$ cat config.mk
export PLATFORM = asap7
export DESIGN_NAME = gpio_mulcnt_seq
export DESIGN_NICKNAME = d
export VERILOG_FILES = /design/src/rtl/gpio_mulcnt_seq.sv
export SDC_FILE = /design/constraint.sdc
export NUM_CORES = 1
export LEC_CHECK = 0
export ABC_CLOCK_PERIOD_IN_PS = 648
export BUFFER_PORTS_ARGS = -buffer_cell BUFx2_ASAP7_75t_R
export CORE_ASPECT_RATIO = 0.7
export CORE_MARGIN = 1.2
export CORE_UTILIZATION = 55
export CORNER = BC
export CTS_CLUSTER_SIZE = 30
export DETAILED_ROUTE_END_ITERATION = 8
export HOLD_SLACK_MARGIN = 10.0
export PLACE_DENSITY_LB_ADDON = 0.25
export SYNTH_ARGS = -nofsm -noshare
export SYNTH_HDL_FRONTEND = slang
export SYNTH_SLANG_ARGS = --single-unit
$ cat constraint.sdc
# times in ps, capacitances in fF
create_clock -name clk -period 648 [get_ports clk]
set_input_delay 129.6 -clock clk [delete_from_list [all_inputs] [get_ports clk]]
set_output_delay 129.6 -clock clk [all_outputs]
set_load 5 [all_outputs]
$ cat src/rtl/gpio_mulcnt_seq.sv
// Purpose: bus-mapped GPIO emulator computing A1*A2 by shift-add, then the popcount of the product.
// Latency: W/L/status/op_count update OP_W+RES_W+1 clk after the start edge (strobe rise to visible: OP_W+RES_W+2).
// Backpressure: none; starts and A1/A2 writes arriving while busy are dropped, reads always complete.
module gpio_mulcnt_seq #(
   parameter int          OP_W      = 24,
   parameter int          RES_W     = 32,
   parameter int          CNT_W     = 16,
   parameter logic [15:0] BASE_ADDR = 16'h0380
) (
   input  logic        clk,
   input  logic        n_reset,
   input  logic [15:0] saddress,
   input  logic        srd,
   input  logic        swr,
   input  logic [31:0] sdata_in,
   output logic [31:0] sdata_out,
   input  logic [31:0] gpio_in,
   input  logic        gpio_latch,
   output logic [31:0] gpio_out,
   output logic [31:0] gpio_in_s_insp
);

   // The accumulator must hold the full product and also be wide enough to slice RES_W bits.
   localparam int PW     = 2 * OP_W;
   localparam int AW     = (PW > RES_W) ? PW : RES_W;
   localparam int ONES_W = $clog2(RES_W + 1);
   localparam int IDX_W  = $clog2(RES_W + 1);

   localparam logic [15:0] ADDR_A1   = BASE_ADDR + 16'h0000;
   localparam logic [15:0] ADDR_A2   = BASE_ADDR + 16'h0008;
   localparam logic [15:0] ADDR_W    = BASE_ADDR + 16'h0010;
   localparam logic [15:0] ADDR_L    = BASE_ADDR + 16'h0018;
   localparam logic [15:0] ADDR_CTRL = BASE_ADDR + 16'h0020;

   typedef enum logic [1:0] {S_IDLE, S_MULT, S_COUNT, S_DONE} state_t;

   state_t              state_q, state_d;
   logic                srd_q, swr_q;
   logic [OP_W-1:0]     a1_q, a1_d, a2_q, a2_d;
   logic [RES_W-1:0]    w_q, w_d;
   logic [ONES_W-1:0]   l_q, l_d;
   logic [CNT_W-1:0]    cnt_q, cnt_d;
   logic                valid_q, valid_d, done_q, done_d, busy_q, busy_d;
   logic [AW-1:0]       acc_q, acc_d, mcand_q, mcand_d;
   logic [OP_W-1:0]     mplier_q, mplier_d;
   logic [RES_W-1:0]    res_q, res_d;
   logic [ONES_W-1:0]   ones_q, ones_d;
   logic [IDX_W-1:0]    idx_q, idx_d;
   logic [31:0]         sdata_out_q, sdata_out_d;
   logic [31:0]         gpio_in_s_q, gpio_in_s_d;
   logic [31:0]         rd_val;
   logic                rd_ev, wr_ev, idle, start;

   // Only the low OP_W bits of write data are stored; the rest are intentionally dropped.
   logic                unused_wdata;
   assign unused_wdata = ^sdata_in;

   assign rd_ev = srd & ~srd_q;
   assign wr_ev = swr & ~swr_q;
   assign idle  = (state_q == S_IDLE);
   assign start = wr_ev & (saddress == ADDR_CTRL) & idle;

   // Read mux: registers as they stand before any same-cycle write.
   always_comb begin
      rd_val = '0;
      case (saddress)
         ADDR_A1:   rd_val = 32'(a1_q);
         ADDR_A2:   rd_val = 32'(a2_q);
         ADDR_W:    rd_val = 32'(w_q);
         ADDR_L:    rd_val = 32'(l_q);
         ADDR_CTRL: rd_val = {29'b0, busy_q, done_q, valid_q};
         default:   rd_val = '0;
      endcase
   end

   // Next-state: FSM sequencing, multiply/popcount datapath, bus and GPIO registers.
   always_comb begin
      state_d     = state_q;
      a1_d        = a1_q;
      a2_d        = a2_q;
      w_d         = w_q;
      l_d         = l_q;
      cnt_d       = cnt_q;
      valid_d     = valid_q;
      done_d      = done_q;
      busy_d      = busy_q;
      acc_d       = acc_q;
      mcand_d     = mcand_q;
      mplier_d    = mplier_q;
      res_d       = res_q;
      ones_d      = ones_q;
      idx_d       = idx_q;
      sdata_out_d = sdata_out_q;
      gpio_in_s_d = gpio_latch ? gpio_in : gpio_in_s_q;

      if (rd_ev) sdata_out_d = rd_val;

      // Operand registers are frozen while an operation is in flight.
      if (wr_ev && idle && saddress == ADDR_A1) a1_d = sdata_in[OP_W-1:0];
      if (wr_ev && idle && saddress == ADDR_A2) a2_d = sdata_in[OP_W-1:0];

      case (state_q)
         S_IDLE: begin
            if (start) begin
               acc_d    = '0;
               mcand_d  = {{(AW-OP_W){1'b0}}, a1_q};
               mplier_d = a2_q;
               idx_d    = '0;
               busy_d   = 1'b1;
               done_d   = 1'b0;
               state_d  = S_MULT;
            end
         end
         S_MULT: begin
            if (mplier_q[0]) acc_d = acc_q + mcand_q;
            mcand_d  = mcand_q << 1;
            mplier_d = mplier_q >> 1;
            idx_d    = idx_q + 1'b1;
            if (idx_q == IDX_W'(OP_W - 1)) begin
               // Product is final after this step; hand its low RES_W bits to the popcount shifter.
               res_d   = acc_d[RES_W-1:0];
               ones_d  = '0;
               idx_d   = '0;
               state_d = S_COUNT;
            end
         end
         S_COUNT: begin
            res_d  = res_q >> 1;
            ones_d = ones_q + {{(ONES_W-1){1'b0}}, res_q[0]};
            idx_d  = idx_q + 1'b1;
            if (idx_q == IDX_W'(RES_W - 1)) state_d = S_DONE;
         end
         S_DONE: begin
            w_d     = acc_q[RES_W-1:0];
            l_d     = ones_q;
            // Shift is zero whenever the product cannot exceed RES_W bits.
            valid_d = ((acc_q >> RES_W) == '0);
            done_d  = 1'b1;
            busy_d  = 1'b0;
            cnt_d   = cnt_q + 1'b1;
            state_d = S_IDLE;
         end
         default: state_d = S_IDLE;
      endcase
   end

   // State and strobe-history registers.
   always_ff @(posedge clk or negedge n_reset) begin
      if (!n_reset) begin
         state_q <= S_IDLE;
         srd_q   <= 1'b0;
         swr_q   <= 1'b0;
      end else begin
         state_q <= state_d;
         srd_q   <= srd;
         swr_q   <= swr;
      end
   end

   // Datapath and architectural registers; reset aborts any operation in flight.
   always_ff @(posedge clk or negedge n_reset) begin
      if (!n_reset) begin
         a1_q        <= '0;
         a2_q        <= '0;
         w_q         <= '0;
         l_q         <= '0;
         cnt_q       <= '0;
         valid_q     <= 1'b1;
         done_q      <= 1'b0;
         busy_q      <= 1'b0;
         acc_q       <= '0;
         mcand_q     <= '0;
         mplier_q    <= '0;
         res_q       <= '0;
         ones_q      <= '0;
         idx_q       <= '0;
         sdata_out_q <= '0;
         gpio_in_s_q <= '0;
      end else begin
         a1_q        <= a1_d;
         a2_q        <= a2_d;
         w_q         <= w_d;
         l_q         <= l_d;
         cnt_q       <= cnt_d;
         valid_q     <= valid_d;
         done_q      <= done_d;
         busy_q      <= busy_d;
         acc_q       <= acc_d;
         mcand_q     <= mcand_d;
         mplier_q    <= mplier_d;
         res_q       <= res_d;
         ones_q      <= ones_d;
         idx_q       <= idx_d;
         sdata_out_q <= sdata_out_d;
         gpio_in_s_q <= gpio_in_s_d;
      end
   end

   assign sdata_out      = sdata_out_q;
   assign gpio_out       = 32'(cnt_q);
   assign gpio_in_s_insp = gpio_in_s_q;

endmodule

$ cat asap7_excerpts/config.mk
# From asap7/config.mk (excerpt)
# The design's config.mk overrides what is set with ?=.
export DONT_USE_CELLS          = *x1p*_ASAP7* *xp*_ASAP7*
export DONT_USE_CELLS          += SDF* ICG*
export IO_PLACER_H             ?= M4
export IO_PLACER_V             ?= M5
export PLACE_DENSITY ?= 0.60
export MIN_ROUTING_LAYER       ?= M2
export MIN_CLK_ROUTING_LAYER   ?= M4
export MAX_ROUTING_LAYER       ?= M7
$ cat asap7_excerpts/tech.lef
# From asap7/lef/asap7_tech_1x_201209.lef (excerpt)
LAYER M1
  TYPE ROUTING ;
  DIRECTION VERTICAL ;
  PITCH 0.036 ;
  WIDTH 0.018 ;
END M1
LAYER M2
  TYPE ROUTING ;
  DIRECTION HORIZONTAL ;
  WIDTH 0.018 ;
  PITCH 0.045 0.036 ;
END M2
LAYER M3
  TYPE ROUTING ;
  DIRECTION VERTICAL ;
  PITCH 0.036 ;
  WIDTH 0.018 ;
END M3
LAYER M4
  TYPE ROUTING ;
  DIRECTION HORIZONTAL ;
  PITCH 0.048 ;
  WIDTH 0.024 ;
END M4
LAYER M5
  TYPE ROUTING ;
  DIRECTION VERTICAL ;
  PITCH 0.048 ;
  WIDTH 0.024 ;
END M5
LAYER M6
  TYPE ROUTING ;
  DIRECTION HORIZONTAL ;
  PITCH 0.064 ;
  WIDTH 0.032 ;
END M6
LAYER M7
  TYPE ROUTING ;
  DIRECTION VERTICAL ;
  PITCH 0.064 ;
  WIDTH 0.032 ;
  TYPE ROUTING ;
  DIRECTION VERTICAL ;
END M7
# From asap7/lef/asap7sc7p5t_28_R_1x_220121a.lef (excerpt)
SITE asap7sc7p5t
  CLASS CORE ;
  SIZE 0.054 BY 0.270 ;
END asap7sc7p5t
$ cat asap7_excerpts/setRC.tcl
# From asap7/setRC.tcl (excerpt)
# kohm/um and fF/um, for estimates until the routed wires are extracted.
set_layer_rc -layer M2 -resistance 4.62311E-02 -capacitance 1.84542E-01
set_layer_rc -layer M3 -resistance 3.63251E-02 -capacitance 1.53955E-01
set_layer_rc -layer M4 -resistance 2.03083E-02 -capacitance 1.89434E-01
set_layer_rc -layer M5 -resistance 1.93005E-02 -capacitance 1.71593E-01
set_layer_rc -layer M6 -resistance 1.18619E-02 -capacitance 1.76146E-01
set_layer_rc -layer M7 -resistance 1.25311E-02 -capacitance 1.47030E-01
set_wire_rc -signal -resistance 3.23151E-02 -capacitance 1.73323E-01
set_wire_rc -clock -resistance 5.13971E-02 -capacitance 1.44549E-01
$ cat asap7_excerpts/cells.lib
/* Excerpt of the cell library that the flow read, with its values unchanged. It holds, for a
   selection of cell families, the type with the most total area after synthesis of run 1. Some
   cells of the worst setup path after synthesis of run 1 are included. Some of that path's arcs
   have their delay table, with only the index points near the path's slews and loads. Of an arc's
   conditions, only those that set its delay on the path are kept. The other tables are samples, cut
   to their first index points. All files have the units and conditions of the first. Other cells,
   attributes and tables are omitted. */
/* asap7/lib/NLDM/asap7sc7p5t_AO_RVT_FF_nldm_211120.lib.gz */
library (asap7sc7p5t_AO_RVT_FF_nldm_211120) {
  delay_model : table_lookup;
  capacitive_load_unit (1,ff);
  leakage_power_unit : "1pW";
  time_unit : "1ps";
  voltage_unit : "1V";
  nom_temperature : 0;
  nom_voltage : 0.77;
  operating_conditions (PVT_0P77V_0C) {
    process : 1;
    temperature : 0;
    voltage : 0.77;
  }
  lu_table_template (delay_template_7x7_x1) {
    variable_1 : input_net_transition;
    variable_2 : total_output_net_capacitance;
  }
  cell (AO21x1_ASAP7_75t_R) {
    area : 0.08748;
    leakage_power () {
      value : 82.0151;
    }
    pin (Y) {
      direction : output;
      function : "(A1 * A2) + (B)";
      max_capacitance : 46.08;
      timing () {
        related_pin : "B";
        timing_sense : positive_unate;
        timing_type : combinational;
        when : "(!A1 * A2)";
        cell_rise (delay_template_7x7_x1) {
          index_1 ("5, 10");
          index_2 ("0.72, 1.44, 2.88");
          values ( \
            "10.343, 12.4777, 16.3956", \
            "11.8318, 13.9384, 17.8686" \
          );
        }
      }
    }
    pin (A1) {
      direction : input;
      capacitance : 0.620008;
    }
    pin (A2) {
      direction : input;
      capacitance : 0.634173;
    }
    pin (B) {
      direction : input;
      capacitance : 0.634463;
    }
  }
}
/* asap7/lib/NLDM/asap7sc7p5t_INVBUF_RVT_FF_nldm_220122.lib.gz */
library (asap7sc7p5t_INVBUF_RVT_FF_nldm_211120) {
  lu_table_template (delay_template_7x7_x1) {
    variable_1 : input_net_transition;
    variable_2 : total_output_net_capacitance;
  }
  cell (BUFx2_ASAP7_75t_R) {
    area : 0.0729;
    pin (Y) {
      direction : output;
      function : "A";
      max_capacitance : 92.16;
      timing () {
        related_pin : "A";
        timing_sense : positive_unate;
        timing_type : combinational;
        cell_rise (delay_template_7x7_x1) {
          index_1 ("5, 10, 20");
          index_2 ("1.44, 2.88, 5.76");
          values ( \
            "12.833, 15.1458, 19.2469", \
            "14.375, 16.6819, 20.7855", \
            "17.1077, 19.4002, 23.4934" \
          );
        }
      }
    }
    pin (A) {
      direction : input;
      capacitance : 0.577042;
    }
  }
}
/* asap7/lib/NLDM/asap7sc7p5t_OA_RVT_FF_nldm_211120.lib.gz */
library (asap7sc7p5t_OA_RVT_FF_nldm_211120) {
  cell (OA21x2_ASAP7_75t_R) {
    area : 0.10206;
    leakage_power () {
      value : 118.393;
    }
    pin (Y) {
      direction : output;
      function : "(A1 * B) + (A2 * B)";
      max_capacitance : 92.16;
    }
    pin (A1) {
      direction : input;
      capacitance : 0.618357;
    }
    pin (A2) {
      direction : input;
      capacitance : 0.64849;
    }
    pin (B) {
      direction : input;
      capacitance : 0.636321;
    }
  }
}
/* asap7/lib/NLDM/asap7sc7p5t_SIMPLE_RVT_FF_nldm_211120.lib.gz */
library (asap7sc7p5t_SIMPLE_RVT_FF_nldm_250407) {
  lu_table_template (delay_template_7x7) {
    variable_1 : input_net_transition;
    variable_2 : total_output_net_capacitance;
  }
  power_lut_template (power_template_7x7) {
    variable_1 : input_transition_time;
    variable_2 : total_output_net_capacitance;
  }
  cell (AND2x4_ASAP7_75t_R) {
    area : 0.1458;
    pin (Y) {
      direction : output;
      function : "(A * B)";
      max_capacitance : 184.32;
      timing () {
        related_pin : "B";
        timing_sense : positive_unate;
        timing_type : combinational;
        cell_rise (delay_template_7x7) {
          index_1 ("10, 20");
          index_2 ("2.88, 5.76");
          values ( \
            "15.5063, 17.9984", \
            "18.0845, 20.5913" \
          );
        }
      }
    }
    pin (A) {
      direction : input;
      capacitance : 1.12829;
    }
    pin (B) {
      direction : input;
      capacitance : 1.0873;
    }
  }
  cell (NAND2x1_ASAP7_75t_R) {
    area : 0.08748;
    cell_leakage_power : 73.0228;
    leakage_power () {
      value : 73.0228;
    }
    pin (Y) {
      direction : output;
      function : "(!A) + (!B)";
      max_capacitance : 46.08;
      internal_power () {
        related_pin : "B";
        rise_power (power_template_7x7) {
          index_1 ("5, 10");
          index_2 ("0.72, 1.44, 2.88");
          values ( \
            "0.258992, 0.283162, 0.305277", \
            "0.236216, 0.257186, 0.281577" \
          );
        }
      }
    }
    pin (A) {
      direction : input;
      capacitance : 1.07898;
    }
    pin (B) {
      direction : input;
      capacitance : 1.08055;
    }
  }
  cell (NOR2x2_ASAP7_75t_R) {
    area : 0.1458;
    pin (Y) {
      direction : output;
      function : "(!A * !B)";
      max_capacitance : 92.16;
      timing () {
        related_pin : "B";
        timing_sense : negative_unate;
        timing_type : combinational;
        cell_rise (delay_template_7x7) {
          index_1 ("10, 20, 40");
          index_2 ("2.88, 5.76");
          values ( \
            "9.57951, 13.4041", \
            "12.0381, 16.54", \
            "15.2468, 21.14" \
          );
        }
      }
    }
    pin (A) {
      direction : input;
      capacitance : 2.10831;
    }
    pin (B) {
      direction : input;
      capacitance : 2.22658;
    }
  }
  cell (OR5x1_ASAP7_75t_R) {
    area : 0.11664;
    pin (Y) {
      direction : output;
      function : "(A) + (B) + (C) + (D) + (E)";
      max_capacitance : 46.08;
      timing () {
        related_pin : "E";
        timing_sense : positive_unate;
        timing_type : combinational;
        cell_fall (delay_template_7x7) {
          index_1 ("5, 10, 20, 40");
          index_2 ("1.44, 2.88, 5.76");
          values ( \
            "34.6834, 39.835, 48.3359", \
            "35.5111, 40.6736, 49.1681", \
            "36.968, 42.1233, 50.6051", \
            "39.3605, 44.5211, 53.0345" \
          );
        }
      }
    }
    pin (A) {
      direction : input;
      capacitance : 0.56734;
    }
    pin (B) {
      direction : input;
      capacitance : 0.522478;
    }
    pin (C) {
      direction : input;
      capacitance : 0.520474;
    }
    pin (D) {
      direction : input;
      capacitance : 0.52088;
    }
    pin (E) {
      direction : input;
      capacitance : 0.561649;
    }
  }
}
/* asap7/lib/NLDM/asap7sc7p5t_SEQ_RVT_FF_nldm_220123.lib */
library (asap7sc7p5t_SEQ_RVT_FF_nldm_220123) {
  power_lut_template (passive_power_template_7x1) {
    variable_1 : input_transition_time;
  }
  cell (DFFASRHQNx1_ASAP7_75t_R) {
    area : 0.37908;
    leakage_power () {
      value : 190.671;
    }
    pin (QN) {
      direction : output;
      function : "IQN";
      max_capacitance : 46.08;
    }
    pin (CLK) {
      direction : input;
      capacitance : 0.503152;
      internal_power () {
        when : "(!D * !RESETN * !SETN * !QN)";
        rise_power (passive_power_template_7x1) {
          index_1 ("5, 10");
          values ( \
            "0.3345, 0.32966" \
          );
        }
      }
    }
    pin (D) {
      direction : input;
      capacitance : 0.623429;
    }
    pin (RESETN) {
      direction : input;
      capacitance : 0.802909;
    }
    pin (SETN) {
      direction : input;
      capacitance : 1.16446;
    }
    ff (IQN,IQNN) {
      clear : "!SETN";
      clocked_on : "CLK";
      next_state : "!D";
      preset : "!RESETN";
    }
  }
}
-- Cells and area after synthesis of run 1, for the excerpt's cell types
- cells by type (cell type ; count ; area of all instances (um^2)):
    DFFASRHQNx1 ; 337 ; 127.750
    NAND2x1 ; 195 ; 17.059
    AO21x1 ; 154 ; 13.472
    OA21x2 ; 128 ; 13.064
    BUFx2 ; 157 ; 11.445
    OR5x1 ; 9 ; 1.050
    AND2x4 ; 2 ; 0.292
    NOR2x2 ; 1 ; 0.146
    other types (43) ; 1175 ; 125.592
    total ; 2158 ; 309.869

-- Slew, load and delay along the worst setup path after synthesis of run 1
OpenSTA, ideal clock, no wires.
- path type: input -> register
- arrival at the input port: 129.6 ps
- arc by arc (cell type ; timing arc ; transitions ; input transition (ps) ; load capacitance (fF) ; cell delay (ps)):
    OR4x1 ; D to Y ; fall to fall ; 0.0 ; 0.63 ; 24.3
    OR4x1 ; D to Y ; fall to fall ; 9.5 ; 0.56 ; 25.6
    OR5x1 ; E to Y ; fall to fall ; 9.1 ; 2.25 ; 38.3
    OR5x1 ; E to Y ; fall to fall ; 19.4 ; 2.87 ; 42.0
    NOR2x2 ; B to Y ; fall to rise ; 22.6 ; 5.52 ; 16.7
    OR2x6 ; B to Y ; rise to rise ; 22.7 ; 5.44 ; 22.4
    AND2x4 ; B to Y ; rise to rise ; 10.8 ; 3.69 ; 16.4
    BUFx2 ; A to Y ; rise to rise ; 9.9 ; 4.37 ; 18.8
    OA211x2 ; B to Y ; rise to rise ; 16.0 ; 0.63 ; 20.7
    AO21x1 ; B to Y ; rise to rise ; 8.0 ; 0.62 ; 10.9
- arrival: 365.7 ps
- data required time: 633.2 ps
- setup slack: 267.6 ps

==> metrics.cfg, run 1 <==
[drt]
wl_final_um = 6720
dr.pass1.iters = 6
route.detailed.wl_per_inst_um = 2.47
viasPerCell = 8.08
vias = 22002
dr_iter_0_viols = 622
ant_nets = 0
drc = 0

[finish]
most_frequent_cells_in_the_layout = 337 x DFFASRHQNx1_ASAP7_75t_R, 337 x TIEHIx1_ASAP7_75t_R, 208 x INVx1_ASAP7_75t_R
final_nets = 2618
final_core_area_utilization = 0.615
diodes = 0
filler_cell_count = 2813
post_route_cells_drive_above_1_share = 0.325
area_delta_synth_final_pct = 9.18

[floorplan]
die_width_um = 30.8
i_o_pin_count = 181
std_cell_rows = 72
design.die.area_um2 = 685
dieHeight_um = 22.3
initial_core_util = 0.563
core-area_um2 = 550

[cts]
clock_tree.root_cell = BUFx8_ASAP7_75t_R
cts_buffers = 18
cts.repair.resized = 0
tritoncts = built
post_cts.repair.setup_buffers = 0
worst_setup_hold_path_clk_slew_ps = 15
clk_latency_ps = 72
htreeDepth = 1
maximum_count_of_clock_buffers_along_a_single_path = 3
clock-sinks = 337
cts.hold.buffers_added = 0

[power_and_ir_drop]
post_route_total_power_mw = 1.27
worst_ir_drop_vdd_uv = 2050
power_density_mw_per_mm2 = 3760
total_leakage_power_nw = 200

[timing]
final.period_utilization = 0.644
max-slew-margin-rel = 0.0804
drv_slew = 0
finalHoldViolCount = 0
layout_min_cycle_time_ps = 417
worst_slew_pin_slew_ps = 294
number_of_setup_violations_in_the_final_report = 0
setup_tns_ps = 0
setup_repair_after_global_routing_missed_its_margin = no
max_clock_freq_mhz = 2400
finalClockSkew_ps = 10.2

[global_routing]
grt_util_all_layers = 0.115
grt_overflow_total = 0
largest_net_degree_at_the_start_of_global_routing = 145
global_route.usage.m3 = 0.211
grt.busiest_layer = M2
grt_pass1_wl_um = 10400
m2_usage = 0.307
vias_in_the_first_global_route = 19271
grt.m4_usage = 0.0296

[worst_setup_path]
timing.rr.start = state_q[1]
worst_path_maximum_fanout = 63
worst-setup-path-type = primary input to register
crit_path_max_incr_delay_ps = 45
start_kind = primary input
critPathTopFamily = simple AND/OR/NAND/NOR gates
critical_path_required_ps = 700
worstPathBufferInverterCount = 1
kind_of_capture_point_of_the_worst_setup_path = register
worst_setup_path_startpoint = saddress[1]
critical_path_arrival_ps = 469
critical_path.slowest_cell = OR5x1_ASAP7_75t_R
cell_by_cell_listing_of_the_critical_path = BUFx2 > OR4x1 > OR4x1 > OR5x1 > OR5x1 > NOR2x2 > OR2x6 > AND2x4 > OA211x2 > AO21x1

[synth]
synth.ff_latch_count = 337
synth.cell_area_um2 = 310
yosys.cell_types.count = 51
ys_async_sr_fraction = 1.00
seq_area_frac_synth = 0.412
synth_ff_type = DFFASRHQNx1_ASAP7_75t_R
syn_inst = 2158
yosysWarnings = 1
synth.avg_cell_area_um2 = 0.144

[placed_design]
place.detailed.hpwl_um = 4920
port-buffer-count = 156
place.gp.congestion = 0.605

[run]
drv_cap = 0

[outcome]
outcome = finished clean

[hold_path]
timing.hold.worst.class = register to register
hold_path_startpoint = sdata_out[31]

[kinds of logic after synthesis]
| group | count (synthesis) | share of synthesized area |
|---|---|---|
| compound gates | 659 | 0.253 |
| xor+xnor | 121 | 0.0630 |
| fa+ha+maj | 37 | 0.0159 |
| buf+inv | 377 | 0.0703 |
| flops | 337 | 0.412 |
| other cells | 2 | 0.000282 |
| simple gates | 625 | 0.185 |
[worst reg2reg max path: stages, from the launching register on]
cell and delay, ps:
DFFASRHQNx1_ASAP7_75t_R 77, BUFx3_ASAP7_75t_R 41, AND4x1_ASAP7_75t_R 28, INVx1_ASAP7_75t_R 20, NOR2x2_ASAP7_75t_R 26, OR2x6_ASAP7_75t_R 28
AND2x4_ASAP7_75t_R 26, OA211x2_ASAP7_75t_R 131, AO21x1_ASAP7_75t_R 17
[registers in the layout, summed over array words and instances, names as in the netlist]
register and count:
acc_q 48, mcand_q 48, gpio_in_s_insp 32, res_q 32
sdata_out 32, w_q 32, a1_q 24, a2_q 24
mplier_q 24, cnt_q 16, idx_q 6, l_q 6
ones_q 6, state_q 2, busy_q 1, done_q 1
srd_q 1, swr_q 1, valid_q 1
[Yosys cell counts (all sizes together), types with 10 or more instances]
cell type / number / area, um^2
XNOR2: 81 / 13.1
MAJ: 36 / 4.72
AND4: 18 / 1.84
OA211: 82 / 9.56
DFFASRHQN: 337 / 128
AND2: 118 / 10.4
XOR2: 40 / 6.42
AO21: 154 / 13.5
OR2: 64 / 5.72
OA222: 32 / 5.60
OA31: 12 / 2.62
NAND3: 11 / 1.76
AO32: 13 / 1.52
OA22: 16 / 2.33
AOI211: 13 / 2.27
OR4: 31 / 3.19
AO221: 14 / 2.06
OAI21: 72 / 8.40
OAI22: 48 / 7.00
OR3: 66 / 5.77
INV: 208 / 9.10
BUF: 169 / 12.7
NOR2: 59 / 5.22
AOI21: 51 / 5.95
NAND2: 197 / 17.4
OR5: 10 / 1.18
OA21: 128 / 13.1
AND3: 44 / 3.85
[final timing paths]
check	end	slack [ps]	cells after the start
hold reg to reg	sdata_out[31]	38	1
max in group asynchronous	gpio_in_s_insp[29]	375	3
hold / removal	sdata_out[31]	38	1
setup reg to reg	mcand_q[20]	248	8
min in group asynchronous	cnt_q[15]	58	1
setup / recovery	mcand_q[20]	231	10
[per-layer routing]
| layer | wire length, um | up-vias |
|---|---|---|
| M1 | - | 7793 |
| M2 | 2510 | 12234 |
| M3 | 3030 | 1768 |
| M4 | 975 | 207 |
| M5 | 205 | 0 |
| M6 | 0 | 0 |
| M7 | 0 | - |
[final cells by class]
type	count	area [um^2]	area share
Timing Repair Buffer	172	13.3	0.0394
Sequential cell	337	128	0.378
Inverter	208	9.10	0.0269
Tie cell	353	15.4	0.0456
Tap cell	181	5.28	0.0156
Clock buffer	22	6.24	0.0184
Multi-Input combinational cell	1442	160	0.474
Clock inverter	7	0.860	0.00254
[where the power goes]
part	switching (mW)	internal (mW)
clock	0.279	0.279
sequential	0.0120	0.544
combinational	0.103	0.0551
[per-stage QoR]
step                setup slack [ps]  std cells  hold slack [ps]  area, um^2
global placement                 177       2692             37.5         331
floorplan                        268       2509             36.5         325
finish                           231       2722             38.1         338
global route                     226       2722             39.1         338
CTS                              245       2721             38.2         338
detailed placement               176       2692             38.0         331
No activity file was read; power rests on OpenSTA's default activity.
==> run 2: changes to the inputs <==
--- a/config.mk
+++ b/config.mk
@@ -5,7 +5,7 @@
 export SDC_FILE = /design/constraint.sdc
 export NUM_CORES = 1
 export LEC_CHECK = 0
-export ABC_CLOCK_PERIOD_IN_PS = 648
+export ABC_CLOCK_PERIOD_IN_PS = 350
 export BUFFER_PORTS_ARGS = -buffer_cell BUFx2_ASAP7_75t_R
 export CORE_ASPECT_RATIO = 0.7
 export CORE_MARGIN = 1.2
==> constraint.sdc (replaced) <==
# times in ps, capacitances in fF
create_clock -name clk -period 350 [get_ports clk]
set_input_delay 70 -clock clk [delete_from_list [all_inputs] [get_ports clk]]
set_output_delay 70 -clock clk [all_outputs]
set_load 5 [all_outputs]
==> metrics.cfg, run 2 (same netlist as run 1, synthesis figures left out) <==
[global_routing]
m2_usage = 0.313
largest_net_degree_at_the_start_of_global_routing = 85
grt.m4_usage = 0.0355
global_route.usage.m3 = 0.228
grt_pass1_wl_um = 10800
grt_util_all_layers = 0.121
grt_overflow_total = 0
grt.busiest_layer = M2
vias_in_the_first_global_route = 20031

[cts]
cts_buffers = 18
htreeDepth = 1
maximum_count_of_clock_buffers_along_a_single_path = 3
clock-sinks = 337
clk_latency_ps = 70
post_cts.repair.setup_buffers = 0
worst_setup_hold_path_clk_slew_ps = 15
tritoncts = built
clock_tree.root_cell = BUFx8_ASAP7_75t_R

[floorplan]
std_cell_rows = 72
core-area_um2 = 550
design.die.area_um2 = 685
die_width_um = 30.8
dieHeight_um = 22.3
i_o_pin_count = 181
initial_core_util = 0.563

[worst_setup_path]
timing.reg2reg.worst_path_depth = 9
kind_of_capture_point_of_the_worst_setup_path = register
worst-setup-path-type = register to register
critPathTopFamily = simple AND/OR/NAND/NOR gates
start_kind = register
timing.critical_path.depth = 9
critical_path.reg2reg.endpoint = acc_q[37]
cell_by_cell_listing_of_the_critical_path = OA211x2 > OR5x1 > AO21x1 > OA211x2 > OR5x2 > AND2x4 > OR4x1 > NAND3x1 > AO22x2
worstPathBufferInverterCount = 0
timing.critical_path.to = acc_q[37]
critical_path_required_ps = 401
critical_path.slowest_cell = DFFASRHQNx1_ASAP7_75t_R
slack_of_the_worst_reg_to_reg_path_ps = 13
worst_setup_path_startpoint = acc_q[1]
crit_path_max_incr_delay_ps = 54
cpMostUsedCell = OA211x2_ASAP7_75t_R
timing.rr.start = acc_q[1]
worst_path_maximum_fanout = 5
critical_path_arrival_ps = 389

[power_and_ir_drop]
swShare = 0.307
pwr-share-seq = 0.428
pwr-share-clk = 0.445
worst_ir_drop_vdd_uv = 4160
netSwitchingPower_mw = 0.737
total_leakage_power_nw = 213
power_density_mw_per_mm2 = 6920
internal_power_mw = 1.67
power_frac_comb = 0.127

[timing]
finalHoldViolCount = 0
number_of_setup_violations_in_the_final_report = 0
worst_slew_pin_slew_ps = 223
final.period_utilization = 0.964
finalClockSkew_ps = 7.43
layout_min_cycle_time_ps = 337
setup_repair_after_global_routing_missed_its_margin = no
drv_slew = 0
max-slew-margin-rel = 0.304
max_clock_freq_mhz = 2960
worst_hold_slack_ps = 12.7

[finish]
post_route_cells_drive_above_1_share = 0.350
final_cell_count_no_fill = 2821
diodes = 0
final_core_area_utilization = 0.632
final_nets = 2715
most_frequent_cells_in_the_layout = 337 x DFFASRHQNx1_ASAP7_75t_R, 337 x TIEHIx1_ASAP7_75t_R, 208 x INVx1_ASAP7_75t_R
reg_top3 = acc_q (48), mcand_q (48)
area_delta_synth_final_pct = 12.1

[drt]
drc = 0
wl_final_um = 7050
dr.pass1.iters = 4
vias = 22618
ant_nets = 0
route.detailed.wl_per_inst_um = 2.50
dr_iter_0_viols = 617
viasPerCell = 8.02

[placed_design]
place.detailed.hpwl_um = 5330
place.gp.congestion = 0.613
place.detailed.instances = 2761
port-buffer-count = 156

[run]
drv_cap = 0

[outcome]
outcome = finished clean

[hold_path]
timing.hold.worst.class = primary input to register

run 2: cell count changes in the layout (fill, tap and decap cells not counted), sizes merged:
cell,previous run,this run
BUF,194,295
CKINVDC,1,0
INV,214,213
run 2: cell type report:
class	instances	area, um^2
clock buffers	26	6.79
clock inverters	5	0.423
fillers	2753	203
inverters	208	9.10
multi-input cells	1442	160
flip-flops and latches	337	128
well taps	181	5.28
tie cells	353	15.4
repair buffers	269	22.3
run 2: how the worst min path moves through the flow:
stage	from	to	slack [ps]	depth (start not counted)
floorplan	res_q[3]	res_q[3]	36	1
global placement	res_q[5]	res_q[5]	38	1
detailed placement	res_q[6]	res_q[6]	38	1
CTS	gpio_in[10]	gpio_in_s_insp[10]	10	2
global route	gpio_in[16]	gpio_in_s_insp[16]	10	2
finish	gpio_in[16]	gpio_in_s_insp[16]	13	2
run 2: routing by layer:
| metal | routed length [um] | vias up |
|---|---|---|
| M5 | 178 | 2 |
| M3 | 3220 | 1852 |
| M2 | 2570 | 12556 |
| M4 | 1080 | 218 |
| M1 | - | 7990 |
| M7 | 0 | - |
| M6 | 0 | 0 |
run 2: through the flow:
stage / area, um^2 / TNS (ps) / setup slack (ps) / power, mW
6_report: 347 / 0 / 12.6 / 2.40
5_1_grt: 347 / 0 / 2.94 / 2.46
4_1_cts: 347 / 0 / 13.7 / 2.41
3_5_place_dp: 338 / -8.84 / -1.48 / 1.35
3_3_place_gp: 338 / 0 / 1.32 / 1.35
2_1_floorplan: 325 / 0 / 29.2 / 1.25
run 2: power by group through the flow:
stage / logic, mW / registers [mW] / clock network (mW)
after floorplan: 0.204 / 1.05 / 0
after global placement: 0.293 / 1.05 / 0
after detailed placement: 0.295 / 1.05 / 0
after CTS: 0.302 / 1.03 / 1.07
after global routing: 0.319 / 1.03 / 1.11
final: 0.306 / 1.03 / 1.07
run 2: what timing repair did:
| item | 4_1_cts | 5_1_grt |
|---|---|---|
| endpoints found under the hold margin | 32 | 7 |
| resized for setup | 0 | 0 |
| endpoints found under the setup margin | 0 | 0 |
| hold buffers | 24 | 5 |
run 2: worst reg2reg max path, delay by kind of cell, from the launching register on:
kind             cells  stage delay (ps)
AO/OA/AOI/OAI        4              108
AND/OR/NAND/NOR      5              160
flip-flops           1               54
